This design was run with modified .lib files in place of the original ASAP7 PDK's. Gate delays, capacitances and power were changed (see the excerpt below), so these are not the results of the original ASAP7. The PDK's .lef, .gds and wire RC files are unchanged.

### src/rtl/adc_view_sequencer.sv
// View sequencer for the ADC display path: steps mode/source from buttons or an
// auto-scan timer, blanks for a settle window, then captures the muxed value.
module adc_view_sequencer #(
  parameter int SCAN_CYCLES   = 100_000_000,
  parameter int SETTLE_CYCLES = 16
) (
  input  logic        clk,
  input  logic        reset_n,
  input  logic        mode_step,
  input  logic        src_step,
  input  logic        auto_en,
  input  logic        hold,
  input  logic [15:0] value_in,
  output logic [1:0]  display_mode,
  output logic [1:0]  adc_sel,
  output logic [15:0] disp_value,
  output logic        blank,
  output logic        view_changed
);

  localparam int SCAN_W   = (SCAN_CYCLES > 1) ? $clog2(SCAN_CYCLES) : 1;
  localparam int SETTLE_W = (SETTLE_CYCLES > 1) ? $clog2(SETTLE_CYCLES) : 1;
  localparam logic [SCAN_W-1:0]   SCAN_LAST   = SCAN_W'(SCAN_CYCLES - 1);
  localparam logic [SETTLE_W-1:0] SETTLE_LAST = SETTLE_W'(SETTLE_CYCLES - 1);

  typedef enum logic {
    ST_SETTLE = 1'b0,
    ST_SHOW   = 1'b1
  } state_t;

  state_t              state_q, state_d;
  logic [1:0]          mode_q, mode_d;
  logic [1:0]          src_q, src_d;
  logic [15:0]         disp_q, disp_d;
  logic                blank_q, blank_d;
  logic                vc_q, vc_d;
  logic [SETTLE_W-1:0] settle_cnt_q, settle_cnt_d;
  logic [SCAN_W-1:0]   scan_cnt_q, scan_cnt_d;
  logic                manual_step;
  logic                auto_tick;
  logic                view_change;

  // Both mode and source count modulo 3; code 3 can never be produced.
  function automatic logic [1:0] wrap3(input logic [1:0] v);
    return (v >= 2'd2) ? 2'd0 : v + 2'd1;
  endfunction

  always_comb begin
    state_d      = state_q;
    mode_d       = mode_q;
    src_d        = src_q;
    disp_d       = disp_q;
    blank_d      = blank_q;
    vc_d         = 1'b0;
    settle_cnt_d = settle_cnt_q;
    scan_cnt_d   = scan_cnt_q;

    manual_step = (mode_step | src_step) & ~hold;
    auto_tick   = (state_q == ST_SHOW) & auto_en & ~hold & (scan_cnt_q == SCAN_LAST);
    view_change = manual_step | auto_tick;

    if ((state_q == ST_SHOW) && !hold) begin
      disp_d = value_in;
    end

    // A manual step pre-empts a coincident auto tick.
    if (manual_step) begin
      if (mode_step) mode_d = wrap3(mode_q);
      if (src_step)  src_d  = wrap3(src_q);
    end else if (auto_tick) begin
      src_d = wrap3(src_q);
      if (src_q == 2'd2) mode_d = wrap3(mode_q);
    end

    if (view_change) begin
      vc_d         = 1'b1;
      state_d      = ST_SETTLE;
      blank_d      = 1'b1;
      settle_cnt_d = '0;
      scan_cnt_d   = '0;
    end else begin
      case (state_q)
        ST_SETTLE: begin
          blank_d = 1'b1;
          if (settle_cnt_q == SETTLE_LAST) begin
            state_d      = ST_SHOW;
            blank_d      = 1'b0;
            settle_cnt_d = '0;
          end else begin
            settle_cnt_d = settle_cnt_q + 1'b1;
          end
        end
        default: begin
          blank_d = 1'b0;
        end
      endcase

      if (!auto_en) begin
        scan_cnt_d = '0;
      end else if (!hold && (state_q == ST_SHOW)) begin
        scan_cnt_d = scan_cnt_q + 1'b1;
      end
    end
  end

  always_ff @(posedge clk or negedge reset_n) begin
    if (!reset_n) begin
      state_q      <= ST_SETTLE;
      mode_q       <= 2'd0;
      src_q        <= 2'd0;
      disp_q       <= 16'd0;
      blank_q      <= 1'b1;
      vc_q         <= 1'b0;
      settle_cnt_q <= '0;
      scan_cnt_q   <= '0;
    end else begin
      state_q      <= state_d;
      mode_q       <= mode_d;
      src_q        <= src_d;
      disp_q       <= disp_d;
      blank_q      <= blank_d;
      vc_q         <= vc_d;
      settle_cnt_q <= settle_cnt_d;
      scan_cnt_q   <= scan_cnt_d;
    end
  end

  assign display_mode = mode_q;
  assign adc_sel      = src_q;
  assign disp_value   = disp_q;
  assign blank        = blank_q;
  assign view_changed = vc_q;

endmodule

### config.mk
export PLATFORM = asap7
export DESIGN_NAME = adc_view_sequencer
export DESIGN_NICKNAME = d
export VERILOG_FILES = /design/src/rtl/adc_view_sequencer.sv
export SDC_FILE = /design/constraint.sdc
export NUM_CORES = 1
export LEC_CHECK = 0
export ABC_AREA = 1
export BC_NLDM_LIB_FILES = /design/modified/asap7sc7p5t_AO_RVT_FF_nldm_211120.lib /design/modified/asap7sc7p5t_INVBUF_RVT_FF_nldm_220122.lib /design/modified/asap7sc7p5t_OA_RVT_FF_nldm_211120.lib /design/modified/asap7sc7p5t_SIMPLE_RVT_FF_nldm_211120.lib /design/modified/asap7sc7p5t_SEQ_RVT_FF_nldm_220123.lib
export BUFFER_PORTS_ARGS = -buffer_cell BUFx2_ASAP7_75t_R
export CAP_MARGIN = 20
export CORE_ASPECT_RATIO = 1.75
export CORE_MARGIN = 3
export CORE_UTILIZATION = 54
export CORNER = BC
export DETAILED_ROUTE_END_ITERATION = 8
export PLACE_DENSITY = 0.79
export SYNTH_ARGS = -nofsm -noshare
export SYNTH_HDL_FRONTEND = slang
export SYNTH_SLANG_ARGS = --single-unit
export TNS_END_PERCENT = 50
### constraint.sdc
# times in ps, capacitances in fF
create_clock -name clk -period 250 [get_ports clk]
set_input_delay 25 -clock clk [delete_from_list [all_inputs] [get_ports clk]]
set_output_delay 25 -clock clk [all_outputs]
set_load 1 [all_outputs]
### asap7_excerpts/config.mk
# Some lines of asap7/config.mk
# A value set with ?= is a default, which the design's own settings replace.
export DONT_USE_CELLS          = *x1p*_ASAP7* *xp*_ASAP7*
export DONT_USE_CELLS          += SDF* ICG*
export MIN_ROUTING_LAYER       ?= M2
export MIN_CLK_ROUTING_LAYER   ?= M4
export MAX_ROUTING_LAYER       ?= M7
### asap7_excerpts/tech.lef
# Some lines of asap7/lef/asap7_tech_1x_201209.lef
LAYER M1
  TYPE ROUTING ;
  DIRECTION VERTICAL ;
  PITCH 0.036 ;
  WIDTH 0.018 ;
END M1
LAYER M2
  TYPE ROUTING ;
  DIRECTION HORIZONTAL ;
  WIDTH 0.018 ;
  PITCH 0.045 0.036 ;
END M2
LAYER M3
  TYPE ROUTING ;
  DIRECTION VERTICAL ;
  PITCH 0.036 ;
  WIDTH 0.018 ;
END M3
LAYER M4
  TYPE ROUTING ;
  DIRECTION HORIZONTAL ;
  PITCH 0.048 ;
  WIDTH 0.024 ;
END M4
LAYER M5
  TYPE ROUTING ;
  DIRECTION VERTICAL ;
  PITCH 0.048 ;
  WIDTH 0.024 ;
END M5
LAYER M6
  TYPE ROUTING ;
  DIRECTION HORIZONTAL ;
  PITCH 0.064 ;
  WIDTH 0.032 ;
END M6
LAYER M7
  TYPE ROUTING ;
  DIRECTION VERTICAL ;
  PITCH 0.064 ;
  WIDTH 0.032 ;
  TYPE ROUTING ;
  DIRECTION VERTICAL ;
END M7
# Some lines of asap7/lef/asap7sc7p5t_28_R_1x_220121a.lef
SITE asap7sc7p5t
  CLASS CORE ;
  SIZE 0.054 BY 0.270 ;
END asap7sc7p5t
### asap7_excerpts/setRC.tcl
# Some lines of asap7/setRC.tcl
# kohm/um and fF/um, for estimates until the routed wires are extracted.
set_layer_rc -layer M2 -resistance 4.62311E-02 -capacitance 1.84542E-01
set_layer_rc -layer M3 -resistance 3.63251E-02 -capacitance 1.53955E-01
set_layer_rc -layer M4 -resistance 2.03083E-02 -capacitance 1.89434E-01
set_layer_rc -layer M5 -resistance 1.93005E-02 -capacitance 1.71593E-01
set_layer_rc -layer M6 -resistance 1.18619E-02 -capacitance 1.76146E-01
set_layer_rc -layer M7 -resistance 1.25311E-02 -capacitance 1.47030E-01
set_wire_rc -signal -resistance 3.23151E-02 -capacitance 1.73323E-01
set_wire_rc -clock -resistance 5.13971E-02 -capacitance 1.44549E-01
### asap7_excerpts/modified/cells.lib
/* modified .lib: these are not the original PDK's values */
/* Excerpt of the modified library that the flow read. Cells: for some kinds of gate, the type with
   the most instances after synthesis. It also covers part of the worst setup path after synthesis.
   Some of that path's arcs have their delay table, with only the index points near the path's slews
   and loads. The other tables are samples, cut to their first index points. All files have the
   units and conditions of the first. Everything else is left out. */
/* /design/modified/asap7sc7p5t_AO_RVT_FF_nldm_211120.lib (modified) */
library (asap7sc7p5t_AO_RVT_FF_nldm_211120) {
  delay_model : table_lookup;
  capacitive_load_unit (1,ff);
  leakage_power_unit : "1pW";
  time_unit : "1ps";
  voltage_unit : "1V";
  nom_voltage : 0.77;
  lu_table_template (delay_template_7x7_x1) {
    variable_1 : input_net_transition;
    variable_2 : total_output_net_capacitance;
  }
  cell (AO21x1_ASAP7_75t_R) {
    area : 0.08748;
    leakage_power () {
      value : 200.117;
    }
    pin (Y) {
      direction : output;
      function : "(A1 * A2) + (B)";
      max_capacitance : 46.08;
      timing () {
        related_pin : "A1";
        timing_sense : positive_unate;
        timing_type : combinational;
        cell_rise (delay_template_7x7_x1) {
          index_1 ("5, 10, 20");
          index_2 ("0.72, 1.44");
          values ( \
            "20.4271, 24.1955", \
            "21.8816, 25.6561", \
            "24.2898, 28.1333" \
          );
        }
      }
    }
    pin (A1) {
      direction : input;
      capacitance : 0.595208;
      rise_capacitance : 0.595208;
      fall_capacitance : 0.587133;
    }
    pin (A2) {
      direction : input;
      capacitance : 0.608806;
      rise_capacitance : 0.608806;
      fall_capacitance : 0.608641;
    }
    pin (B) {
      direction : input;
      capacitance : 0.609084;
      rise_capacitance : 0.601745;
      fall_capacitance : 0.609084;
    }
  }
}
/* /design/modified/asap7sc7p5t_INVBUF_RVT_FF_nldm_220122.lib (modified) */
library (asap7sc7p5t_INVBUF_RVT_FF_nldm_211120) {
  lu_table_template (delay_template_7x7_x1) {
    variable_1 : input_net_transition;
    variable_2 : total_output_net_capacitance;
  }
  power_lut_template (power_template_7x7_x1) {
    variable_1 : input_transition_time;
    variable_2 : total_output_net_capacitance;
  }
  cell (BUFx12f_ASAP7_75t_R) {
    area : 0.26244;
    pin (Y) {
      direction : output;
      function : "A";
      max_capacitance : 368.64;
      timing () {
        related_pin : "A";
        timing_sense : positive_unate;
        timing_type : combinational;
        cell_rise (delay_template_7x7_x1) {
          index_1 ("20, 40");
          index_2 ("5.76, 11.52, 23.04, 46.08");
          values ( \
            "22.7208, 25.4232, 30.0682, 38.5181", \
            "27.6312, 30.3785, 35.1019, 43.6134" \
          );
        }
      }
    }
    pin (A) {
      direction : input;
      capacitance : 1.97733;
      rise_capacitance : 1.97733;
      fall_capacitance : 1.97365;
    }
  }
  cell (BUFx2_ASAP7_75t_R) {
    area : 0.0729;
    leakage_power () {
      value : 197.441;
    }
    pin (Y) {
      direction : output;
      function : "A";
      max_capacitance : 92.16;
    }
    pin (A) {
      direction : input;
      capacitance : 0.438552;
      rise_capacitance : 0.438552;
      fall_capacitance : 0.438297;
    }
  }
  cell (INVx1_ASAP7_75t_R) {
    area : 0.04374;
    leakage_power () {
      value : 81.2143;
    }
    pin (Y) {
      direction : output;
      function : "!A";
      max_capacitance : 46.08;
      internal_power () {
        related_pin : "A";
        rise_power (power_template_7x7_x1) {
          index_1 ("5, 10");
          index_2 ("0.72, 1.44, 2.88");
          values ( \
            "0.151431, 0.15596, 0.159676", \
            "0.145802, 0.148527, 0.151286" \
          );
        }
      }
    }
    pin (A) {
      direction : input;
      capacitance : 0.567484;
      rise_capacitance : 0.567453;
      fall_capacitance : 0.567484;
    }
  }
  cell (INVx2_ASAP7_75t_R) {
    area : 0.05832;
    pin (Y) {
      direction : output;
      function : "!A";
      max_capacitance : 92.16;
      timing () {
        related_pin : "A";
        timing_sense : negative_unate;
        timing_type : combinational;
        cell_rise (delay_template_7x7_x1) {
          index_1 ("10, 20");
          index_2 ("1.44, 2.88, 5.76");
          values ( \
            "7.03074, 9.55278, 13.81", \
            "9.25002, 12.6144, 17.7396" \
          );
        }
        cell_fall (delay_template_7x7_x1) {
          index_1 ("10, 20, 40, 80");
          index_2 ("1.44, 2.88, 5.76");
          values ( \
            "6.25957, 8.62429, 12.4954", \
            "7.87118, 11.0271, 15.8491", \
            "9.87809, 14.1431, 20.5816", \
            "12.2049, 17.8631, 26.4202" \
          );
        }
      }
    }
    pin (A) {
      direction : input;
      capacitance : 1.09597;
      rise_capacitance : 1.09518;
      fall_capacitance : 1.09597;
    }
  }
}
/* /design/modified/asap7sc7p5t_OA_RVT_FF_nldm_211120.lib (modified) */
library (asap7sc7p5t_OA_RVT_FF_nldm_211120) {
  lu_table_template (delay_template_7x7_x1) {
    variable_1 : input_net_transition;
    variable_2 : total_output_net_capacitance;
  }
  cell (OA21x2_ASAP7_75t_R) {
    area : 0.10206;
    leakage_power () {
      value : 287.695;
    }
    pin (Y) {
      direction : output;
      function : "(A1 * B) + (A2 * B)";
      max_capacitance : 92.16;
      timing () {
        related_pin : "A1";
        timing_sense : positive_unate;
        timing_type : combinational;
        cell_rise (delay_template_7x7_x1) {
          index_1 ("5, 10");
          index_2 ("1.44, 2.88");
          values ( \
            "26.5106, 30.7999", \
            "28.9877, 33.2781" \
          );
        }
      }
    }
    pin (A1) {
      direction : input;
      capacitance : 0.643091;
      rise_capacitance : 0.634525;
      fall_capacitance : 0.643091;
    }
    pin (A2) {
      direction : input;
      capacitance : 0.67443;
      rise_capacitance : 0.67443;
      fall_capacitance : 0.674358;
    }
    pin (B) {
      direction : input;
      capacitance : 0.661774;
      rise_capacitance : 0.661774;
      fall_capacitance : 0.654422;
    }
  }
}
/* /design/modified/asap7sc7p5t_SIMPLE_RVT_FF_nldm_211120.lib (modified) */
library (asap7sc7p5t_SIMPLE_RVT_FF_nldm_250407) {
  lu_table_template (delay_template_7x7) {
    variable_1 : input_net_transition;
    variable_2 : total_output_net_capacitance;
  }
  power_lut_template (power_template_7x7) {
    variable_1 : input_transition_time;
    variable_2 : total_output_net_capacitance;
  }
  cell (AND2x2_ASAP7_75t_R) {
    area : 0.08748;
    cell_leakage_power : 143.482;
    leakage_power () {
      value : 143.482;
    }
    pin (Y) {
      direction : output;
      function : "(A * B)";
      max_capacitance : 92.16;
      timing () {
        related_pin : "A";
        timing_sense : positive_unate;
        timing_type : combinational;
        cell_rise (delay_template_7x7) {
          index_1 ("5, 10");
          index_2 ("1.44, 2.88, 5.76");
          values ( \
            "20.2305, 23.6946, 29.6701", \
            "21.5809, 25.0416, 31.0093" \
          );
        }
      }
    }
    pin (A) {
      direction : input;
      capacitance : 0.576838;
      rise_capacitance : 0.576838;
      fall_capacitance : 0.565321;
    }
    pin (B) {
      direction : input;
      capacitance : 0.588551;
      rise_capacitance : 0.587662;
      fall_capacitance : 0.588551;
    }
  }
  cell (NAND2x1_ASAP7_75t_R) {
    area : 0.08748;
    cell_leakage_power : 135.822;
    leakage_power () {
      value : 135.822;
    }
    pin (Y) {
      direction : output;
      function : "(!A) + (!B)";
      max_capacitance : 46.08;
      internal_power () {
        related_pin : "B";
        rise_power (power_template_7x7) {
          index_1 ("5, 10, 20");
          index_2 ("0.72, 1.44");
          values ( \
            "0.183884, 0.201045", \
            "0.167713, 0.182602", \
            "0.161996, 0.170903" \
          );
        }
      }
    }
    pin (A) {
      direction : input;
      capacitance : 0.960292;
      rise_capacitance : 0.960292;
      fall_capacitance : 0.930326;
    }
    pin (B) {
      direction : input;
      capacitance : 0.961689;
      rise_capacitance : 0.960257;
      fall_capacitance : 0.961689;
    }
  }
  cell (NAND2x2_ASAP7_75t_R) {
    area : 0.1458;
    pin (Y) {
      direction : output;
      function : "(!A) + (!B)";
      max_capacitance : 92.16;
      timing () {
        related_pin : "A";
        timing_sense : negative_unate;
        timing_type : combinational;
        cell_rise (delay_template_7x7) {
          index_1 ("10, 20");
          index_2 ("1.44, 2.88, 5.76");
          values ( \
            "10.19, 12.4026, 16.6987", \
            "13.3255, 15.9738, 20.4559" \
          );
        }
      }
    }
    pin (A) {
      direction : input;
      capacitance : 1.86819;
      rise_capacitance : 1.86819;
      fall_capacitance : 1.81221;
    }
    pin (B) {
      direction : input;
      capacitance : 1.97737;
      rise_capacitance : 1.97398;
      fall_capacitance : 1.97737;
    }
  }
  cell (NOR2x1_ASAP7_75t_R) {
    area : 0.08748;
    cell_leakage_power : 86.2411;
    leakage_power () {
      value : 86.2411;
    }
    pin (Y) {
      direction : output;
      function : "(!A * !B)";
      max_capacitance : 46.08;
      timing () {
        related_pin : "B";
        timing_sense : negative_unate;
        timing_type : combinational;
        cell_fall (delay_template_7x7) {
          index_1 ("5, 10, 20");
          index_2 ("0.72, 1.44, 2.88");
          values ( \
            "11.1257, 14.6448, 21.3477", \
            "13.6909, 17.5096, 24.2779", \
            "17.0039, 22.0531, 30.1279" \
          );
        }
      }
    }
    pin (A) {
      direction : input;
      capacitance : 0.904235;
      rise_capacitance : 0.873783;
      fall_capacitance : 0.904235;
    }
    pin (B) {
      direction : input;
      capacitance : 0.916478;
      rise_capacitance : 0.916478;
      fall_capacitance : 0.914851;
    }
  }
  cell (NOR2x2_ASAP7_75t_R) {
    area : 0.1458;
    pin (Y) {
      direction : output;
      function : "(!A * !B)";
      max_capacitance : 92.16;
      timing () {
        related_pin : "A";
        timing_sense : negative_unate;
        timing_type : combinational;
        cell_fall (delay_template_7x7) {
          index_1 ("20, 40, 80");
          index_2 ("1.44, 2.88");
          values ( \
            "20.6811, 25.1286", \
            "26.5906, 32.4404", \
            "34.6176, 42.1738" \
          );
        }
      }
    }
    pin (A) {
      direction : input;
      capacitance : 1.7499;
      rise_capacitance : 1.69219;
      fall_capacitance : 1.7499;
    }
    pin (B) {
      direction : input;
      capacitance : 1.84806;
      rise_capacitance : 1.84806;
      fall_capacitance : 1.84456;
    }
  }
  cell (OR4x1_ASAP7_75t_R) {
    area : 0.10206;
    cell_leakage_power : 108.581;
    leakage_power () {
      value : 108.581;
    }
    pin (Y) {
      direction : output;
      function : "(A) + (B) + (C) + (D)";
      max_capacitance : 46.08;
      timing () {
        related_pin : "A";
        timing_sense : positive_unate;
        timing_type : combinational;
        cell_rise (delay_template_7x7) {
          index_1 ("5, 10, 20");
          index_2 ("0.72, 1.44");
          values ( \
            "18.6278, 22.474", \
            "21.2894, 25.1402", \
            "24.9583, 28.8859" \
          );
        }
      }
    }
    pin (A) {
      direction : input;
      capacitance : 0.676638;
      rise_capacitance : 0.676638;
      fall_capacitance : 0.675041;
    }
    pin (B) {
      direction : input;
      capacitance : 0.632054;
      rise_capacitance : 0.620208;
      fall_capacitance : 0.632054;
    }
    pin (C) {
      direction : input;
      capacitance : 0.630704;
      rise_capacitance : 0.617656;
      fall_capacitance : 0.630704;
    }
    pin (D) {
      direction : input;
      capacitance : 0.649356;
      rise_capacitance : 0.63517;
      fall_capacitance : 0.649356;
    }
  }
  cell (TIEHIx1_ASAP7_75t_R) {
    area : 0.04374;
    cell_leakage_power : 1.59997;
    leakage_power () {
      value : 1.59997;
    }
    pin (H) {
      direction : output;
      function : "1";
    }
  }
  cell (XOR2x2_ASAP7_75t_R) {
    area : 0.16038;
    cell_leakage_power : 253.929;
    leakage_power () {
      value : 253.929;
    }
    pin (Y) {
      direction : output;
      function : "(A * !B) + (!A * B)";
      max_capacitance : 92.16;
      timing () {
        related_pin : "A";
        timing_sense : non_unate;
        timing_type : combinational;
        cell_rise (delay_template_7x7) {
          index_1 ("5, 10, 20");
          index_2 ("1.44, 2.88");
          values ( \
            "31.9204, 35.4929", \
            "33.948, 37.5262", \
            "37.4744, 41.0555" \
          );
        }
      }
    }
    pin (A) {
      direction : input;
      capacitance : 1.13524;
      rise_capacitance : 1.04734;
      fall_capacitance : 1.13524;
    }
    pin (B) {
      direction : input;
      capacitance : 1.23318;
      rise_capacitance : 1.23318;
      fall_capacitance : 1.22573;
    }
  }
}
/* /design/modified/asap7sc7p5t_SEQ_RVT_FF_nldm_220123.lib (modified) */
library (asap7sc7p5t_SEQ_RVT_FF_nldm_220123) {
  lu_table_template (delay_template_7x7) {
    variable_1 : input_net_transition;
    variable_2 : total_output_net_capacitance;
  }
  power_lut_template (passive_power_template_7x1) {
    variable_1 : input_transition_time;
  }
  cell (DFFASRHQNx1_ASAP7_75t_R) {
    area : 0.37908;
    leakage_power () {
      value : 364.182;
    }
    pin (QN) {
      direction : output;
      function : "IQN";
      max_capacitance : 46.08;
      timing () {
        related_pin : "CLK";
        timing_sense : non_unate;
        timing_type : rising_edge;
        cell_rise (delay_template_7x7) {
          index_1 ("5, 10");
          index_2 ("2.88, 5.76");
          values ( \
            "52.7882, 63.8211", \
            "54.5301, 65.5607" \
          );
        }
      }
    }
    pin (CLK) {
      direction : input;
      capacitance : 0.467931;
      rise_capacitance : 0.467931;
      fall_capacitance : 0.467751;
      internal_power () {
        when : "(!D * !RESETN * !SETN * !QN)";
        rise_power (passive_power_template_7x1) {
          index_1 ("5, 10");
          values ( \
            "0.311085, 0.306584" \
          );
        }
      }
    }
    pin (D) {
      direction : input;
      capacitance : 0.579789;
      rise_capacitance : 0.579789;
      fall_capacitance : 0.577075;
    }
    pin (RESETN) {
      direction : input;
      capacitance : 0.746705;
      rise_capacitance : 0.746705;
      fall_capacitance : 0.744282;
    }
    pin (SETN) {
      direction : input;
      capacitance : 1.08295;
      rise_capacitance : 1.08076;
      fall_capacitance : 1.08295;
    }
    ff (IQN,IQNN) {
      clear : "!SETN";
      clocked_on : "CLK";
      next_state : "!D";
      preset : "!RESETN";
    }
  }
}
(results with the modified .lib)
# After elaboration in Yosys (flattened, before gate mapping)
# Index checks and enable logic that the tools add are counted.
# classes
n_addsub,4
n_lt_le_gt_ge,2
eq_ne,7
muxes,22
bitwise_logic,7
n_reduce_logical,6
# ops
operator,count
two-way mux 27 bit,3
"adder 27 x 1 -> 27 bit, second input constant",1
"== test 27 bit, second input constant",1
two-way mux 2 bit,9
two-way mux 4 bit,3
two-way mux 1 bit,7
"adder 2 x 1 -> 2 bit, second input constant",2
"adder 4 x 1 -> 4 bit, second input constant",1
bitwise AND 1 bit,4
"== test 4 bit, second input constant",1
">= comparator 2 bit, second input constant",2
"!= test 2 bit, second input constant",2
nonzero test 2 bit,2
"!= test 3 x 1 -> 1 bit, second input constant",1
AND reduction 3 bit,1
"== test 2 bit, second input constant",1
"!= test 2 x 1 -> 1 bit, second input constant",1
bitwise OR 1 bit,2
AND reduction 2 bit,1
logical AND 1 bit,1
zero test 1 bit,1
NOT 1 bit,1
# word_totals
register_bits,54
input_bits,22
output_inout_bits,22
elab_cells,56

# Longest topological paths before layout
# logic_depth
ltp_word,5
ltp_mapped,13
ltp_nobuf,13

# Worst setup path after synthesis
# OpenSTA, ideal clock, no wires.
# synth_path
path_type,register -> register
from,register state_q
to,register scan_cnt_q[22]
setup_ps,16.7
arrival_time_ps,237.7
t_required_ps,233.3
slack_ps,-4.4
path_stages_with_launch,12
path_buffers,1
period_less_slack_ps,254.4
path_cell_list,DFFASRHQNx1 > INVx2 > NAND2x2 > NOR2x1 > NAND2x1 > NOR2x2 > NAND2x2 > NAND3x2 > INVx4 > BUFx12f > NAND3x1 > INVx2
# synth_between
elab_chain_len,5
word_cells_on_any_way,7
classes_between,1 x eq/ne; 1 x mux; 4 x bitwise; 1 x reduce/logical
# synth_rtl
item,line_no,source
from (decl),31,"state_t state_q, state_d;"
from (signal assigned),117,state_q <= state_d;
bitwise AND 1 bit (3 in a row),59,auto_tick = (state_q == ST_SHOW) & auto_en & ~hold & (scan_cnt_q == SCAN_LAST);
bitwise OR 1 bit,60,view_change = manual_step | auto_tick;
!= test 3 x 1 -> 1 bit (no source line) / two-way mux 27 bit (equally long branches),n/a,
to (signal assigned),124,scan_cnt_q <= scan_cnt_d;
to (decl),38,"logic [SCAN_W-1:0] scan_cnt_q, scan_cnt_d;"
# Several ways; a longest one is shown, not always the timed one.
# A chain may end at the register's enable or synchronous reset.

# Worst setup path in the final report
# layout_path
from,register scan_cnt_q[3]
to,register mode_q[1] (netlist: display_mode[1])
# layout_between
elab_chain_len,4
# layout_rtl
item,line_no,source
== test 27 bit,59,
bitwise AND 1 bit,59,
nonzero test 2 bit (no source line),n/a,
AND reduction 3 bit (no source line),n/a,
to (signal assigned),118,mode_q <= mode_d;
to (decl),32,"logic [1:0] mode_q, mode_d;"
# Every way passes these cells.

# Use of the excerpt's cells after synthesis
# synth_cells_by_type
lib_cell,count,area_um2
NAND2x1,99,8.661
INVx1,83,3.630
DFFASRHQNx1,54,20.470
NOR2x1,22,1.925
OA21x2,16,1.633
INVx2,16,0.933
NOR2x2,11,1.604
XOR2x2,6,0.962
NAND2x2,6,0.875
AND2x2,5,0.437
AO21x1,3,0.262
BUFx2,3,0.219
BUFx12f,2,0.525
OR4x1,2,0.204
TIEHIx1,1,0.044
types not in the excerpt (13),56,8.296
total,385,50.680

# Worst setup path after synthesis, arc by arc
# OpenSTA, ideal clock, no wires.
# synth_path_start
path_type,register -> register
launch_clock_arrival_ps,0.0
# synth_path_arcs
lib_cell,pins,edges,input_slew_ps,fanout,load_cap_fF,cell_delay_ps,out_arrival_ps
DFFASRHQNx1,CLK -> QN,rise -> rise,0.0,3,3.49,53.4,53.4
INVx2,A -> Y,rise -> fall,35.2,4,4.08,15.9,69.3
NAND2x2,A -> Y,fall -> rise,19.7,3,2.50,15.2,84.5
NOR2x1,B -> Y,rise -> fall,16.8,1,0.96,17.5,102.0
NAND2x1,B -> Y,fall -> rise,22.2,2,2.57,18.4,120.4
NOR2x2,A -> Y,rise -> fall,30.4,1,1.98,25.7,146.0
NAND2x2,B -> Y,fall -> rise,27.8,2,4.54,19.0,165.1
NAND3x2,A -> Y,rise -> fall,25.4,3,5.03,15.2,180.3
INVx4,A -> Y,fall -> rise,22.9,7,8.56,16.0,196.3
BUFx12f,A -> Y,rise -> rise,20.4,10,12.60,26.0,222.2
NAND3x1,A -> Y,rise -> fall,16.3,1,1.10,9.2,231.4
INVx2,A -> Y,fall -> rise,14.4,1,0.58,6.3,237.7
# synth_capture
arrival_time_ps,237.7
t_required_ps,233.3
slack_ps,-4.4

(results with the modified .lib)
==> results.json <==
{
  "timing.final.ws_setup_ps": 0.5982,
  "switching_share": 0.3872,
  "mappedNetlistArea_sq_um": 50.68,
  "final-setup-viol-count": 0,
  "core_sq_um": 90.54,
  "reg2reg_slack_ps": 0.6,
  "max_slew_margin": 0.6486,
  "r2r-end": "display_mode[1]",
  "die_w_um": 13.32,
  "die_height_um": 18.82,
  "grt_max_degree": 36,
  "num_io_pins": 44,
  "ant_nets": 0,
  "power.internal_mw": 0.3091,
  "multi_input_area_sq_um": 24.76,
  "cts.htree.levels": 2,
  "yosys.area_share.simple": 0.4036,
  "via_per_inst": 5.313,
  "vias": 3416,
  "combPwrFrac": 0.232,
  "drt_pass1_iterations": 3,
  "grt_pass1_wl_mm": 1.614,
  "grt_setup_unrepaired": "yes",
  "p_sw_mw": 0.1953,
  "place_congestion": 0.5531,
  "worstSetupEndpointType": "flip-flop",
  "maxCapViolCount": 0,
  "first_global_vias": 3521,
  "route.m3.wl_um": 547,
  "synth_comb_area_leader": "simple AND/OR/NAND/NOR gates",
  "crit_required_ps": 300,
  "start_kind": "flip-flop",
  "synthToLayoutAreaGrowth_pct": 28.91,
  "cts_tree": "built",
  "nFillCells": 442,
  "synth-xor-area-share": 0.02215,
  "clock_sinks": 54,
  "fp-row-count": 46,
  "fp.dieArea_sq_um": 250.7,
  "power_mw": 0.5045,
  "clk_latency_ps": 64,
  "n_antenna_cell": 0,
  "synth_cell_types": 28,
  "tightestPinTransition_ps": 112.4,
  "worstHoldPathType": "input port to asynchronous set/reset pin",
  "start_util": 0.5597,
  "powerDensity_nw_per_um2": 7722,
  "clockPowerShare": 0.279,
  "port_buffers": 43,
  "worstReg2RegStart": "scan_cnt_q[3]",
  "clock_path_buffers": 2,
  "fin_crit_ps": 249.4,
  "synth-adder-area-share": 0,
  "fin_crit_sh": 0.9976,
  "fin_util": 0.7216,
  "synth_compound_area_frac": 0.05351,
  "nNetsFinal": 573,
  "first_iter_violations": 86,
  "finClkSkew_ps": 3.968,
  "max_freq_mhz": 4010,
  "dp.cells": 606,
  "drc": 0,
  "gr-total-overflow": 0,
  "register_area_sq_um": 20.47,
  "clk_pin_slew_ps": 32,
  "clockRootBuffer": "BUFx4",
  "pwr-share-seq": 0.489,
  "m2_length_um": 280,
  "syn_area_per_cell_sq_um": 0.1316,
  "cp_max_fo": 3,
  "ys_ff_latch": 54,
  "slew_viol_final": 0,
  "numCtsBuffers": 5,
  "post-place-ws_ps": 1.482,
  "ir_drop_v": 0.002429,
  "hpwl_um": 785.9,
  "yosysWarnings": 1,
  "layout-drive-gt1-share": 0.3684,
  "r2r_cells": 11,
  "p_leak_nw": 77.99,
  "synthCells": 385,
  "crit_type": "flip-flop to flip-flop",
  "crit_arrival_ps": 300,
  "hold_viol": 0,
  "dr_wl_m4_um": 127,
  "fin_cells": 643,
  "seq_area_frac_synth": 0.4039,
  "wl_um": 992,
  "outcome": "finished, final reports clean",
  "wl_per_cell_um": 1.543,
  "track_usage": 0.04860
}
-- metrics by stage --
stage | hold slack (ps) | TNS (ps) | cell area [sq um]
after floorplan | -4.403 | 0 | 53.07
after global placement | 51.03 | 0 | 61.56
after detailed placement | 52.36 | 0 | 61.56
after CTS | 0.08079 | 0 | 63.85
after global routing | 0.2337 | -100.8 | 65.33
final | 0.9026 | 0 | 65.33
-- worst max path at each step --
stage                                  to      startpoint  depth (start not counted)  slack (ps)
after floorplan            scan_cnt_q[22]         state_q                         11         0.6
after CTS                  scan_cnt_q[15]         state_q                          8           1
after global placement     scan_cnt_q[19]  scan_cnt_q[12]                          9           2
final                     display_mode[1]   scan_cnt_q[3]                         11         0.6
after detailed placement   scan_cnt_q[19]  scan_cnt_q[12]                          9           1
after global routing      display_mode[1]   scan_cnt_q[3]                         11          -9
-- worst max-delay path, stage by stage (launching register included) --
cell and delay (ps):
DFFASRHQNx1 54, INVx1 13, NAND2x1 12, NOR2x2 25
NAND2x2 15, NOR2x2 20, NAND2x2 12, BUFx6f 22
NAND2x2 14, BUFx6f 26, NAND3x1 9, NAND2x1 12
-- state kept, by name, indices dropped and copies added, names as in the netlist --
signal / cells
scan_cnt_q: 27
disp_value: 16
settle_cnt_q: 4
adc_sel: 2
display_mode: 2
blank: 1
state_q: 1
view_changed: 1
-- layout make-up --
type	count	area share
Timing Repair Buffer	114	0.1444
Tie cell	54	0.03615
Multi-Input combinational cell	221	0.3789
Tap cell	92	0.04106
Clock inverter	2	0.003571
Sequential cell	54	0.3133
Inverter	101	0.07476
Clock buffer	5	0.007811
-- kinds of logic after synthesis --
| kind of cell | after synthesis |
|---|---|
| AO/OA/AOI/OAI | 26 |
| buffers and inverters | 109 |
| flip-flops | 54 |
| other | 1 |
| XOR/XNOR | 7 |
| AND/OR/NAND/NOR | 188 |
-- cells in the mapped netlist --
| master | count | area [sq um] |
|---|---|---|
| INVx3 | 1 | 0.07290 |
| INVx4 | 1 | 0.08748 |
| XOR2x2 | 6 | 0.9623 |
| AO21x1 | 3 | 0.2624 |
| OR3x1 | 1 | 0.08748 |
| INVx2 | 16 | 0.9331 |
| AND2x2 | 5 | 0.4374 |
| AND4x1 | 1 | 0.1021 |
| NAND3x1 | 38 | 6.094 |
| INVx1 | 83 | 3.630 |
| BUFx4f | 1 | 0.1166 |
| OA21x2 | 16 | 1.633 |
| AO32x1 | 1 | 0.1166 |
| NAND3x2 | 1 | 0.2916 |
| BUFx12f | 2 | 0.5249 |
| BUFx2 | 3 | 0.2187 |
| TIEHIx1 | 1 | 0.04374 |
| NOR2x1 | 22 | 1.925 |
| NAND2x2 | 6 | 0.8748 |
| OAI21x1 | 5 | 0.5832 |
| AOI21x1 | 1 | 0.1166 |
| XNOR2x2 | 1 | 0.1604 |
| NOR2x2 | 11 | 1.604 |
| OR4x1 | 2 | 0.2041 |
| BUFx6f | 2 | 0.2916 |
| DFFASRHQNx1 | 54 | 20.47 |
| NAND2x1 | 99 | 8.661 |
| OR2x2 | 2 | 0.1750 |
-- power by group through the flow --
stage | Sequential, mW | Combinational [mW] | Clock [mW]
2_1_floorplan | 0.251 | 0.0780 | 0
3_3_place_gp | 0.252 | 0.107 | 0
3_5_place_dp | 0.253 | 0.110 | 0
4_1_cts | 0.246 | 0.115 | 0.142
5_1_grt | 0.247 | 0.126 | 0.149
6_report | 0.247 | 0.117 | 0.141
-- what timing repair did --
action,in CTS,in global routing
endpoints found under the hold margin,42,3
setup endpoints to repair,4,36
pin swaps,2,9
gates resized for setup,4,19
hold buffers,19,3
cloned,0,0
setup buffers,0,8
-- placed cells by master, fill, tap and decap left out, types with 5 or more instances in the layout --
master,Yosys,layout
AND2x2,5,5
BUFx2,3,65
BUFx3,0,42
BUFx4,0,5
BUFx6f,2,7
DFFASRHQNx1,54,54
INVx1,83,75
INVx2,16,24
NAND2x1,99,98
NAND2x2,6,7
NAND3x1,38,38
NOR2x1,22,15
NOR2x2,11,18
OA21x2,16,16
OAI21x1,5,5
TIEHIx1,1,54
XOR2x2,6,6
-- metal layers --
layer / track usage / part of all wire
M2: 0.07613 / 0.28
M3: 0.1116 / 0.55
M4: 0.03154 / 0.13
M5: 0.01541 / 0.036
M6: 0 / 0
M7: 0 / 0
(Power assumes the default switching activity.)
